**src/rtl/exception_unit.sv**
```systemverilog
// Precise-exception and ERET sequencer for the 5-stage MIPS pipeline.
// Holds the CP0 registers (Status, Cause, EPC, BadVAddr) and the kernel/user mode bit.
module exception_unit #(
    parameter int          XLEN         = 32,
    parameter logic [31:0] HANDLER_ADDR = 32'h80000180,
    parameter logic        RESET_MODE   = 1'b1
) (
    input  logic            clk,
    input  logic            reset,
    input  logic            exc_ri,
    input  logic            exc_sys,
    input  logic            exc_ret,
    input  logic            exc_ovf,
    input  logic            exc_addr,
    input  logic [XLEN-1:0] exc_badaddr,
    input  logic [XLEN-1:0] exc_pc,
    input  logic            irq,
    input  logic            mem_busy,
    input  logic            cowrite,
    input  logic [4:0]      co_idx,
    input  logic [XLEN-1:0] co_wdata,
    output logic [XLEN-1:0] co_rdata,
    output logic            cpu_mode,
    output logic            flush,
    output logic            pc_load,
    output logic [XLEN-1:0] pc_target,
    output logic            busy
);

    typedef enum logic [1:0] {
        IDLE     = 2'd0,
        DRAIN    = 2'd1,
        FLUSH    = 2'd2,
        REDIRECT = 2'd3
    } state_t;

    localparam logic [4:0] IDX_BADVADDR = 5'd8;
    localparam logic [4:0] IDX_STATUS   = 5'd12;
    localparam logic [4:0] IDX_CAUSE    = 5'd13;
    localparam logic [4:0] IDX_EPC      = 5'd14;

    state_t          state_q;
    logic            flush_q;
    logic            pc_load_q;
    logic            busy_q;
    logic [XLEN-1:0] pc_target_q;
    logic            cpu_mode_q;
    logic            eret_q;
    logic            status_ie_q;
    logic [4:0]      exc_code_q;
    logic [XLEN-1:0] epc_q;
    logic [XLEN-1:0] badvaddr_q;

    logic            is_idle_s;
    logic            irq_take_s;
    logic            exc_take_s;
    logic            eret_take_s;
    logic            mtc0_en_s;
    logic [4:0]      code_s;

    // Event arbitration: pick the highest-priority source and gate MTC0 behind it.
    always_comb begin
        is_idle_s   = (state_q == IDLE);
        irq_take_s  = irq & status_ie_q & ~cpu_mode_q;
        exc_take_s  = is_idle_s & (exc_addr | exc_ovf | exc_ri | exc_sys | irq_take_s);
        eret_take_s = is_idle_s & ~exc_take_s & exc_ret & cpu_mode_q;
        mtc0_en_s   = cowrite & is_idle_s & cpu_mode_q & ~exc_take_s & ~eret_take_s;
        if (exc_addr) begin
            code_s = 5'd4;
        end else if (exc_ovf) begin
            code_s = 5'd12;
        end else if (exc_ri) begin
            code_s = 5'd10;
        end else if (exc_sys) begin
            code_s = 5'd8;
        end else begin
            code_s = 5'd0;
        end
    end

    // MFC0 read mux.
    always_comb begin
        case (co_idx)
            IDX_BADVADDR: co_rdata = badvaddr_q;
            IDX_STATUS:   co_rdata = {{(XLEN-1){1'b0}}, status_ie_q};
            IDX_CAUSE:    co_rdata = {{(XLEN-7){1'b0}}, exc_code_q, 2'b00};
            IDX_EPC:      co_rdata = epc_q;
            default:      co_rdata = {XLEN{1'b0}};
        endcase
    end

    // Sequencer FSM with registered outputs, plus CP0 register updates.
    always_ff @(posedge clk) begin
        if (reset) begin
            state_q     <= IDLE;
            flush_q     <= 1'b0;
            pc_load_q   <= 1'b0;
            busy_q      <= 1'b0;
            pc_target_q <= {XLEN{1'b0}};
            cpu_mode_q  <= RESET_MODE;
            eret_q      <= 1'b0;
            status_ie_q <= 1'b0;
            exc_code_q  <= 5'd0;
            epc_q       <= {XLEN{1'b0}};
            badvaddr_q  <= {XLEN{1'b0}};
        end else begin
            case (state_q)
                IDLE: begin
                    if (exc_take_s || eret_take_s) begin
                        state_q <= mem_busy ? DRAIN : FLUSH;
                        flush_q <= ~mem_busy;
                        busy_q  <= 1'b1;
                    end
                end
                DRAIN: begin
                    if (!mem_busy) begin
                        state_q <= FLUSH;
                        flush_q <= 1'b1;
                    end
                end
                FLUSH: begin
                    state_q   <= REDIRECT;
                    flush_q   <= 1'b1;
                    pc_load_q <= 1'b1;
                end
                REDIRECT: begin
                    state_q   <= IDLE;
                    flush_q   <= 1'b0;
                    pc_load_q <= 1'b0;
                    busy_q    <= 1'b0;
                    // ERET drops privilege only once the redirect is committed.
                    if (eret_q) begin
                        cpu_mode_q <= 1'b0;
                    end
                end
                default: begin
                    state_q   <= IDLE;
                    flush_q   <= 1'b0;
                    pc_load_q <= 1'b0;
                    busy_q    <= 1'b0;
                end
            endcase

            if (exc_take_s) begin
                epc_q       <= exc_pc;
                exc_code_q  <= code_s;
                cpu_mode_q  <= 1'b1;
                pc_target_q <= HANDLER_ADDR[XLEN-1:0];
                eret_q      <= 1'b0;
                if (exc_addr) begin
                    badvaddr_q <= exc_badaddr;
                end
            end else if (eret_take_s) begin
                pc_target_q <= epc_q;
                eret_q      <= 1'b1;
            end else if (mtc0_en_s) begin
                case (co_idx)
                    IDX_BADVADDR: badvaddr_q  <= co_wdata;
                    IDX_STATUS:   status_ie_q <= co_wdata[0];
                    IDX_CAUSE:    exc_code_q  <= co_wdata[6:2];
                    IDX_EPC:      epc_q       <= co_wdata;
                    default:      epc_q       <= epc_q;
                endcase
            end
        end
    end

    assign flush     = flush_q;
    assign pc_load   = pc_load_q;
    assign busy      = busy_q;
    assign pc_target = pc_target_q;
    assign cpu_mode  = cpu_mode_q;

endmodule

```
**config.mk**
```make
export PLATFORM = asap7
export DESIGN_NAME = exception_unit
export DESIGN_NICKNAME = d
export VERILOG_FILES = /design/src/rtl/exception_unit.sv
export SDC_FILE = /design/constraint.sdc
export NUM_CORES = 1
export LEC_CHECK = 0
export BUFFER_PORTS_ARGS = -buffer_cell BUFx2_ASAP7_75t_R
export CORE_UTILIZATION = 35
export CORNER = BC
export CTS_BUF_LIST = BUFx8_ASAP7_75t_R
export CTS_CLUSTER_DIAMETER = 40
export CTS_CLUSTER_SIZE = 28
export DETAILED_ROUTE_END_ITERATION = 6
export GPL_TIMING_DRIVEN = 0
export PLACE_DENSITY = 0.69
export RECOVER_POWER = 100
export SLEW_MARGIN = 20
export SYNTH_ARGS = -nofsm -noshare
export SYNTH_HDL_FRONTEND = slang
export SYNTH_SLANG_ARGS = --single-unit
```
**constraint.sdc**
```tcl
# times in ps, capacitances in fF
create_clock -name clk -period 490 [get_ports clk]
set_input_delay 49 -clock clk [delete_from_list [all_inputs] [get_ports clk]]
set_output_delay 49 -clock clk [all_outputs]
set_load 3 [all_outputs]
```
==> impl_metrics.ini, run 1 <==
[outcome]
status = finished, final reports clean

[power_and_ir_drop]
cellPowerDensity_nw_per_um2 = 7850
leakagePower_nw = 62.9
power.ir.vdd_worst_v = 0.00199

[yosys]
synthesis.instances = 709
yosys.area_share.simple_pct = 15.1
synth-async-reset-ratio_pct = 0
synth_area_per_cell_sq_um = 0.119
ys_ff_latch = 108
synth_comb_area_leader = compound AO/OA/AOI/OAI gates
post_synth_fa_ha_maj_area_fraction_pct = 0
synthFlopType = DFFHQNx1_ASAP7_75t_R
synth_compound_area_share_pct = 35.3
ys_types = 25
mappedNetlistArea_sq_um = 84.4
synthXorXnorAreaFrac_pct = 0
synth_nets = 820
synthesis.yosys.warnings = 1
synth-seq-area-share_pct = 37.3

[drt]
wl_m2_microns = 1020
route.detailed.wl_per_inst_microns = 2.67
drtAntennaViolNets = 0
m4WireLength_microns = 348
drc_errors = 0
wirelength_microns = 2720
vias_per_cell = 7.42
drtPass1Iterations = 4
m3_length_microns = 1240
vias = 7543
initialDrtViolationCount = 195

[setup_path]
path_class = in -> out
critical_path.cell_chain = BUFx2, INVx1, NAND2x1, OR3x1, BUFx2, BUFx2, OAI22x1, BUFx2
reg2regPathDepth = 8
worst_ep_required_time_ps = 441
worst_path_max_delay_cell = BUFx2_ASAP7_75t_R
ff2ff_setup_slack_ps = 262
crit_path_max_incr_delay_ps = 39
critical_path_arrival_ps = 245
worstPathMaxFanout = 10
worstSetupEndpointType = primary output
crit_path_frequent_cell = BUFx2_ASAP7_75t_R
reg2reg_from = state_q[1]$_SDFFE_PP0P_
critPathLaunchType = input port
rr_endpoint = epc_q[5]$_SDFFE_PP0P_

[final_layout]
seqCellArea_sq_um = 31.5
antenna_cells_inserted = 0
post_route_cells_drive_above_1_share_pct = 44.5
multiInputGateArea_sq_um = 42.6
n_fill_cell = 1313
layout.cells.most_common = BUFx2_ASAP7_75t_R
mostFrequentLayoutCells = 243 x BUFx2_ASAP7_75t_R, 130 x AO21x1_ASAP7_75t_R, 122 x INVx1_ASAP7_75t_R
synthToLayoutAreaGrowth_pct = 21.9
fin_nets = 1008
post_layout_nonfiller_instances = 1016

[floorplanning]
core_sq_um = 239
design.die.area_sq_um = 307
floorplan.io_pins = 179
die-width_microns = 17.5
floorplan.initialDensity_pct = 35.4
core.rowCount = 57
fp.dieH_microns = 17.5

[clock_tree]
cts.reportedPaths.clkPinSlew_ps = 15
numCtsBuffers = 9
tritoncts = built
ctsHoldBuffers = 0
worst_skew_pair.late_latency_ps = 44
number_of_clock_sinks = 108
cts_root_buf = BUFx8_ASAP7_75t_R
postCtsResizedCells = 0
cts_setup_buffers = 0
cts_htree_levels = 3
cts_buffer_depth = 2

[place]
hpwlAfterDp_microns = 2050
io_buffer_count = 177
place.detailed.instances = 1000
finalWeightedCongestion = 0.596

[timing]
worst_max_slew_pin_slew_ps = 61.2
max_slew_margin_pct = 80.9
final_period_minus_worst_setup_slack_ps = 294
setup_viol = 0
post-route-period-util_pct = 60.1
achievable-frequency_ghz = 3.40
grt_setup_unrepaired = no
finClkSkew_ps = 3.64
final_hold_viol_count = 0
report.final.slew_viol_count = 0
timing.setup.tns_ps = 0

[run]
drv_cap = 0

[global_routing]
pin_count_of_the_biggest_net_entering_global_routing = 16
globalRoute.totalOverflow = 0
number_of_global_route_vias_before_repair = 7002
grt_pass1_wl_microns = 3870
global_route.usage.total_pct = 10.4

[worst_hold_path]
holdPathEnd = state_q[0]$_SDFFE_PP0P_
worstHoldStart = mem_busy
holdCritPathClass = in -> reg
holdPathStages = 3
[registers in the layout, indices dropped and copies added, names as in the netlist]
| register | count |
|---|---|
| badvaddr_q | 32 |
| busy | 1 |
| cpu_mode | 1 |
| epc_q | 32 |
| eret_q | 1 |
| exc_code_q | 5 |
| pc_load | 1 |
| pc_target | 32 |
| state_q | 2 |
| status_ie_q | 1 |
[cell usage after synthesis, types with 2 or more instances]
| cell type | instances | area [sq um] |
|---|---|---|
| AND2x2_ASAP7_75t_R | 6 | 0.525 |
| NAND2x1_ASAP7_75t_R | 10 | 0.875 |
| AND5x1_ASAP7_75t_R | 2 | 0.233 |
| OAI21x1_ASAP7_75t_R | 4 | 0.467 |
| OR2x2_ASAP7_75t_R | 29 | 2.54 |
| OA222x2_ASAP7_75t_R | 5 | 0.875 |
| OA211x2_ASAP7_75t_R | 98 | 11.4 |
| OR3x1_ASAP7_75t_R | 7 | 0.612 |
| OR5x1_ASAP7_75t_R | 2 | 0.233 |
| AOI211x1_ASAP7_75t_R | 6 | 1.05 |
| BUFx2_ASAP7_75t_R | 65 | 4.74 |
| AO21x1_ASAP7_75t_R | 130 | 11.4 |
| AND3x1_ASAP7_75t_R | 36 | 3.15 |
| NOR2x1_ASAP7_75t_R | 4 | 0.350 |
| OR4x1_ASAP7_75t_R | 40 | 4.08 |
| BUFx3_ASAP7_75t_R | 4 | 0.350 |
| INVx1_ASAP7_75t_R | 119 | 5.21 |
| OA21x2_ASAP7_75t_R | 3 | 0.306 |
| DFFHQNx1_ASAP7_75t_R | 108 | 31.5 |
| OAI22x1_ASAP7_75t_R | 26 | 3.79 |
[worst max-delay path by stage]
stage                         to  startpoint
finish              co_rdata[28]   co_idx[0]
global route        co_rdata[28]   co_idx[0]
CTS                 co_rdata[28]   co_idx[0]
detailed placement  co_rdata[28]   co_idx[0]
global placement    co_rdata[28]   co_idx[0]
floorplan           co_rdata[10]   co_idx[4]
[power breakdown]
| part | switching (mW) | total (mW) | internal, mW | leakage (nW) |
|---|---|---|---|---|
| Combinational | 0.0954 | 0.197 | 0.101 | 43.6 |
| Sequential | 0.0180 | 0.383 | 0.365 | 17.5 |
| Clock | 0.115 | 0.227 | 0.113 | 1.91 |
| Total | 0.228 | 0.807 | 0.579 | 62.9 |
[routing by layer]
layer / share of wire, % / global-route usage, % / vias up
M1: - / - / 2880
M7: 0 / 0 / -
M6: 0 / 0 / 0
M4: 13 / 4.43 / 116
M5: 3.8 / 2.87 / 2
M2: 37 / 23.4 / 3987
M3: 46 / 20.3 / 558
[final cells by class]
class	count	share of cell area, %
inverters	119	5.06
well taps	114	3.23
plain buffers	69	4.93
clock inverters	4	0.184
flip-flops and latches	108	30.6
repair buffers	177	12.5
clock buffers	12	2.04
multi-input cells	413	41.4
[stage by stage]
stage               hold WS (ps)  power, mW  setup slack, ps  utilization, %  instance area (sq um)
floorplan                   34.6      0.539              258               -                   84.4
global placement            35.8      0.589              199            42.2                    101
detailed placement          35.8      0.590              198            42.2                    101
CTS                         21.4      0.808              198            43.1                    103
global route                21.2      0.825              190            43.1                    103
finish                      22.7      0.807              196            43.1                    103
[critical path, delay by kind of cell]
kind,cells,cell delay (ps)
simple gates,2,51
buf+inv,5,117
compound gates,1,18
[logic make-up after synthesis]
family,Yosys count
compound gates,276
buf+inv,188
flops,108
simple gates,137
Power figures use the tool's default switching activity.
==> inputs of run 2 (changes only) <==
- PLACE_DENSITY: 0.69 -> 0.71
- clock period: 490 -> 240 ps (I/O delays scaled with it)
==> impl_metrics.ini, run 2 (synthesis results as in run 1) <==
[drt]
route.detailed.wl_per_inst_microns = 2.59
vias = 7727
vias_per_cell = 7.39
drtAntennaViolNets = 0
drtPass1Iterations = 4
wirelength_microns = 2710
drc_errors = 0
initialDrtViolationCount = 150

[power_and_ir_drop]
leakagePower_nw = 64.4
cellPowerDensity_nw_per_um2 = 15700
power.ir.vdd_worst_v = 0.00399

[setup_path]
critical_path.top_delay_family = buffers and inverters
critPathLaunchType = input port
critical_path_buffers_and_inverters = 5
worst_ep_required_time_ps = 216
worst_path_max_delay_cell = BUFx2_ASAP7_75t_R
crit_path_max_incr_delay_ps = 35
critical_path_arrival_ps = 211
worstSetupEndpointType = primary output
crit_path_frequent_cell = BUFx2_ASAP7_75t_R
worstPathMaxFanout = 10
path_class = in -> out
critical_path.cell_chain = BUFx2, INVx1, NAND2x1, OR3x1, BUFx2, BUFx3, OAI22x1, BUFx2

[place]
hpwlAfterDp_microns = 2040
io_buffer_count = 177
place.detailed.instances = 1000
finalWeightedCongestion = 0.594

[clock_tree]
tritoncts = built
numCtsBuffers = 9
worst_skew_pair.late_latency_ps = 43
cts_htree_levels = 3
cts_buffer_depth = 2
cts_setup_buffers = 0
cts_root_buf = BUFx8_ASAP7_75t_R
cts.reportedPaths.clkPinSlew_ps = 15
number_of_clock_sinks = 108

[floorplanning]
design.die.area_sq_um = 307
floorplan.initialDensity_pct = 35.4
core_sq_um = 239
floorplan.io_pins = 179
die-width_microns = 17.5
fp.dieH_microns = 17.5
core.rowCount = 57

[timing]
max_slew_margin_pct = 84.0
post-route-period-util_pct = 97.8
fin_hold_ws_ps = 1.71
report.final.slew_viol_count = 0
final_hold_viol_count = 0
achievable-frequency_ghz = 4.26
final_period_minus_worst_setup_slack_ps = 235
finClkSkew_ps = 3.28
setup_viol = 0
grt_setup_unrepaired = no
worst_max_slew_pin_slew_ps = 51.2

[final_layout]
post_route_cells_drive_above_1_share_pct = 46.4
seqCellArea_sq_um = 31.5
antenna_cells_inserted = 0
layout.cells.most_common = BUFx2_ASAP7_75t_R
post_layout_nonfiller_instances = 1046
n_fill_cell = 1301
fin_nets = 1038
multiInputGateArea_sq_um = 42.6
mostFrequentLayoutCells = 269 x BUFx2_ASAP7_75t_R, 130 x AO21x1_ASAP7_75t_R, 121 x INVx1_ASAP7_75t_R
synthToLayoutAreaGrowth_pct = 24.6

[global_routing]
global_route.usage.total_pct = 10.5
grt_pass1_wl_microns = 3880
globalRoute.totalOverflow = 0
pin_count_of_the_biggest_net_entering_global_routing = 17
number_of_global_route_vias_before_repair = 6934

[worst_hold_path]
holdCritPathClass = in -> reg

[run]
drv_cap = 0

[outcome]
status = finished, final reports clean
run 2: cell types whose count changed in the layout (fill, tap and decap cells not counted), sizes merged:
cell / change
BUF: +29
INV: +1
run 2: path summary, 6_finish.rpt:
check / start / to / slack, ps / depth (start not counted)
worst max-delay path: co_idx[0] / co_rdata[29] / 5 / 8
worst min-delay path: exc_pc[17] / epc_q[17]$_SDFFE_PP0P_ / 2 / 2
worst max register to register: state_q[1]$_SDFFE_PP0P_ / epc_q[20]$_SDFFE_PP0P_ / 12 / 8
worst min register to register: pc_load$_SDFFE_PP0P_ / pc_load$_SDFFE_PP0P_ / 36 / 1
run 2: metal layers:
metal | wire length, microns | vias to the layer above | GRT usage, % | share of wire (%)
M3 | 1210 | 635 | 20.0 | 45
M7 | 0 | - | 0 | 0
M5 | 122 | 2 | 3.40 | 4.5
M1 | - | 2940 | - | -
M6 | 0 | 0 | 0 | 0
M2 | 1020 | 4032 | 24.3 | 38
M4 | 350 | 118 | 3.58 | 13
run 2: area by class of cell:
cell class | instances | area share, %
sequential | 108 | 30.0
timing repair buffer | 207 | 14.4
clock buffer | 11 | 1.83
buffer | 69 | 4.88
inverter | 119 | 4.95
clock inverter | 5 | 0.319
tap | 114 | 3.16
multi-input combinational | 413 | 40.5
run 2: worst reg2reg max path: stages, from the launching register on:
cell and delay (ps):
DFFHQNx1_ASAP7_75t_R 36, BUFx2_ASAP7_75t_R 24, NAND2x1_ASAP7_75t_R 19, OR3x1_ASAP7_75t_R 24
BUFx2_ASAP7_75t_R 22, BUFx2_ASAP7_75t_R 29, OR4x1_ASAP7_75t_R 33, AO21x1_ASAP7_75t_R 15
OA211x2_ASAP7_75t_R 25
run 2: repair_timing:
item                                   CTS  global route
pin swaps                                0             0
cloned                                   0             0
setup endpoints to repair                3            21
endpoints found under the hold margin   30             4
gates resized for setup                  1             3
hold buffers                            26             4
run 2: metrics by stage:
step	setup WS (ps)	setup TNS, ps	total power [mW]	area, sq um	util (%)
floorplan	31.4	0	1.10	84.4	-
global placement	-0.0294	-0.0294	1.20	101	42.2
detailed placement	-0.697	-0.798	1.20	101	42.2
CTS	0.491	0	1.65	105	43.9
global route	0.932	0	1.69	105	44.1
finish	5.35	0	1.65	105	44.1
run 2: power breakdown:
| part | leakage, nW | switching [mW] | total, mW | internal, mW |
|---|---|---|---|---|
| clock network | 1.89 | 0.240 | 0.457 | 0.217 |
| registers | 17.5 | 0.0367 | 0.783 | 0.746 |
| logic | 45.1 | 0.198 | 0.412 | 0.215 |
==> inputs of run 3 (changes only) <==
- ABC_AREA: unset -> 1
- CORE_ASPECT_RATIO: unset -> 0.8
- CORE_UTILIZATION: 35 -> 40
- PLACE_DENSITY: 0.71 -> 0.77
==> impl_metrics.ini, run 3 <==
[setup_path]
critical_path.cell_chain = INVx1, NAND2x1, NOR2x1, OAI21x1, NOR2x2, OAI21x1, BUFx2, NAND2x1, AOI21x1
worstSetupEndpointType = flip-flop
reg2regPathDepth = 9
rr_endpoint = badvaddr_q[26]$_SDFFE_PP0P_
ff2ff_setup_slack_ps = 9
reg2reg_from = status_ie_q$_SDFFE_PP0P_
path_class = reg -> reg
worst_path_max_delay_cell = DFFHQNx1_ASAP7_75t_R
worstPathMaxFanout = 10
crit_path_max_incr_delay_ps = 41
critPathLaunchType = flip-flop
worst_ep_required_time_ps = 272
critical_path_arrival_ps = 263

[floorplanning]
die-width_microns = 19.0
fp.dieH_microns = 15.6
floorplan.initialDensity_pct = 41.2
design.die.area_sq_um = 295
floorplan.io_pins = 179
core_sq_um = 224
core.rowCount = 49

[timing]
post-route-period-util_pct = 96.4
final_period_minus_worst_setup_slack_ps = 231
max_slew_margin_pct = 82.1
grt_setup_unrepaired = no
report.final.slew_viol_count = 0
setup_viol = 0
final_hold_viol_count = 0
achievable-frequency_ghz = 4.32
worst_max_slew_pin_slew_ps = 57.1
finClkSkew_ps = 3.29

[power_and_ir_drop]
p_switching_uw = 616
report.power.total_mw = 1.75
clock_network_fraction_of_total_power_pct = 25.5
leakagePower_nw = 67.6
power.ir.vdd_worst_v = 0.00446
p_sw_share_pct = 35.3
share_seq_of_total_power_pct = 44.1
power_report.internal_total_mw = 1.13
cellPowerDensity_nw_per_um2 = 15700
pwr-share-comb_pct = 30.5

[clock_tree]
tritoncts = built
worst_skew_pair.late_latency_ps = 44
cts_root_buf = BUFx8_ASAP7_75t_R
numCtsBuffers = 9
cts.reportedPaths.clkPinSlew_ps = 17
cts_buffer_depth = 2
number_of_clock_sinks = 108
cts_htree_levels = 3

[final_layout]
layout.cells.most_common = BUFx2_ASAP7_75t_R
fin_area_sq_um = 111
fin_nets = 1120
n_fill_cell = 1236
mostFrequentLayoutCells = 223 x BUFx2_ASAP7_75t_R, 187 x NAND2x1_ASAP7_75t_R, 150 x INVx1_ASAP7_75t_R
postLayoutCoreUtil_pct = 49.8
synthToLayoutAreaGrowth_pct = 20.8
post_route_cells_drive_above_1_share_pct = 28.7
antenna_cells_inserted = 0

[global_routing]
number_of_global_route_vias_before_repair = 6827
globalRoute.totalOverflow = 0
pin_count_of_the_biggest_net_entering_global_routing = 19
grt_pass1_wl_microns = 3550
global_route.usage.total_pct = 9.67

[yosys]
ys_ff_latch = 108
post-synth-top-area-cell = DFFHQNx1_ASAP7_75t_R
mappedNetlistArea_sq_um = 92.2
synth-async-reset-ratio_pct = 0
synthMostInstantiatedCell = NAND2x1_ASAP7_75t_R
netlist_top_cells_area = DFFHQNx1_ASAP7_75t_R 34%, NAND2x1_ASAP7_75t_R 18%, AOI21x1_ASAP7_75t_R 13%
synth_nets = 919
synthFlopType = DFFHQNx1_ASAP7_75t_R
synth-seq-area-share_pct = 34.2
ys_types = 19
yosys-top-cells-count = 187 x NAND2x1_ASAP7_75t_R, 150 x INVx1_ASAP7_75t_R, 108 x DFFHQNx1_ASAP7_75t_R
synthesis.instances = 808
yosysTopAreaCellShare_pct = 34.2
synthesis.yosys.warnings = 1
synth_area_per_cell_sq_um = 0.114

[worst_hold_path]
holdPathEnd = badvaddr_q[1]$_SDFFE_PP0P_
worstHoldStart = exc_badaddr[1]
holdPathStages = 5
holdCritPathClass = in -> reg

[drt]
drc_errors = 0
route.detailed.wl_per_inst_microns = 2.13
vias_per_cell = 6.67
drtPass1Iterations = 4
initialDrtViolationCount = 167
wirelength_microns = 2370
drtAntennaViolNets = 0
vias = 7413

[place]
finalWeightedCongestion = 0.565
io_buffer_count = 178
postPlaceCellArea_sq_um = 108
hpwlAfterDp_microns = 1960

[outcome]
status = finished, final reports clean

[run]
drv_cap = 0
==> run 3: cell types whose count changed after synthesis, moves of 28 or more <==
cell                 delta
OAI21x1_ASAP7_75t_R    +67
OR4x1_ASAP7_75t_R      -40
AO21x1_ASAP7_75t_R     -92
OR2x2_ASAP7_75t_R      -28
OA211x2_ASAP7_75t_R    -98
AOI21x1_ASAP7_75t_R   +101
INVx1_ASAP7_75t_R      +31
NAND2x1_ASAP7_75t_R   +177
AND3x1_ASAP7_75t_R     -33
==> run 3: layer usage <==
layer	global-route usage, %	vias to the layer above	wire [microns]
M1	-	2949	-
M2	23.1	3823	975
M3	17.6	521	1010
M4	3.32	120	262
M5	3.40	0	120
M6	0	0	0
M7	0	-	0
==> run 3: worst max-delay path, delay by kind of cell (launching register included) <==
kind,cells,cell delay [ps]
compound gates,3,64
simple gates,4,58
buf+inv,2,51
flops,1,41
==> run 3: logic make-up (layout without fill, tap and decap cells) <==
group / count (synthesis) / after routing / synth area share, %
and+or+nand+nor: 249 / 249 / 24.0
DFF: 108 / 108 / 34.2
AOI/OAI and AO/OA: 249 / 249 / 30.5
buffers and inverters: 202 / 408 / 11.3
==> run 3: worst max path at each step <==
stage / startpoint / end / slack (ps) / cells after the start
after floorplan: cpu_mode$_SDFFE_PP1P_ / badvaddr_q[10]$_SDFFE_PP0P_ / 20 / 8
after global placement: cpu_mode$_SDFFE_PP1P_ / badvaddr_q[24]$_SDFFE_PP0P_ / -14 / 8
after CTS: status_ie_q$_SDFFE_PP0P_ / badvaddr_q[5]$_SDFFE_PP0P_ / 2 / 9
final: status_ie_q$_SDFFE_PP0P_ / badvaddr_q[26]$_SDFFE_PP0P_ / 9 / 9
after global routing: status_ie_q$_SDFFE_PP0P_ / badvaddr_q[21]$_SDFFE_PP0P_ / 1 / 9
after detailed placement: status_ie_q$_SDFFE_PP0P_ / badvaddr_q[24]$_SDFFE_PP0P_ / -12 / 9
==> run 3: stage by stage <==
stage               hold WS, ps  setup slack, ps  setup TNS [ps]  std cells
global placement           32.2            -13.7            -614       1084
global route               3.83             1.17               0       1112
CTS                        3.85             1.58               0       1106
finish                     3.84             8.64               0       1112
detailed placement         32.4            -12.0            -656       1084
floorplan                  18.8             20.1               0        808
==> run 3: final cells by class <==
type | instances | area, sq um | share of cell area [%]
multi-input combinational | 498 | 50.3 | 45.2
clock buffer | 9 | 1.57 | 1.41
buffer | 50 | 3.79 | 3.40
clock inverter | 7 | 0.627 | 0.563
inverter | 152 | 6.68 | 6.00
sequential | 108 | 31.5 | 28.3
tap | 98 | 2.86 | 2.57
timing repair buffer | 190 | 14.0 | 12.6
==> run 3: power groups by stage <==
stage	clock network, mW	registers (mW)	logic (mW)
final	0.445	0.770	0.532
after global routing	0.461	0.772	0.554
after CTS	0.447	0.770	0.524
after detailed placement	0	0.794	0.516
after global placement	0	0.793	0.512
after floorplan	0	0.789	0.409
==> run 3: what timing repair did <==
item / CTS / global route
setup buffers: 2 / 6
hold buffers: 4 / 0
gates resized for setup: 2 / 4
setup endpoints to repair: 61 / 32
pin swaps: 1 / 3
gates cloned: 0 / 0
endpoints found under the hold margin: 4 / 0
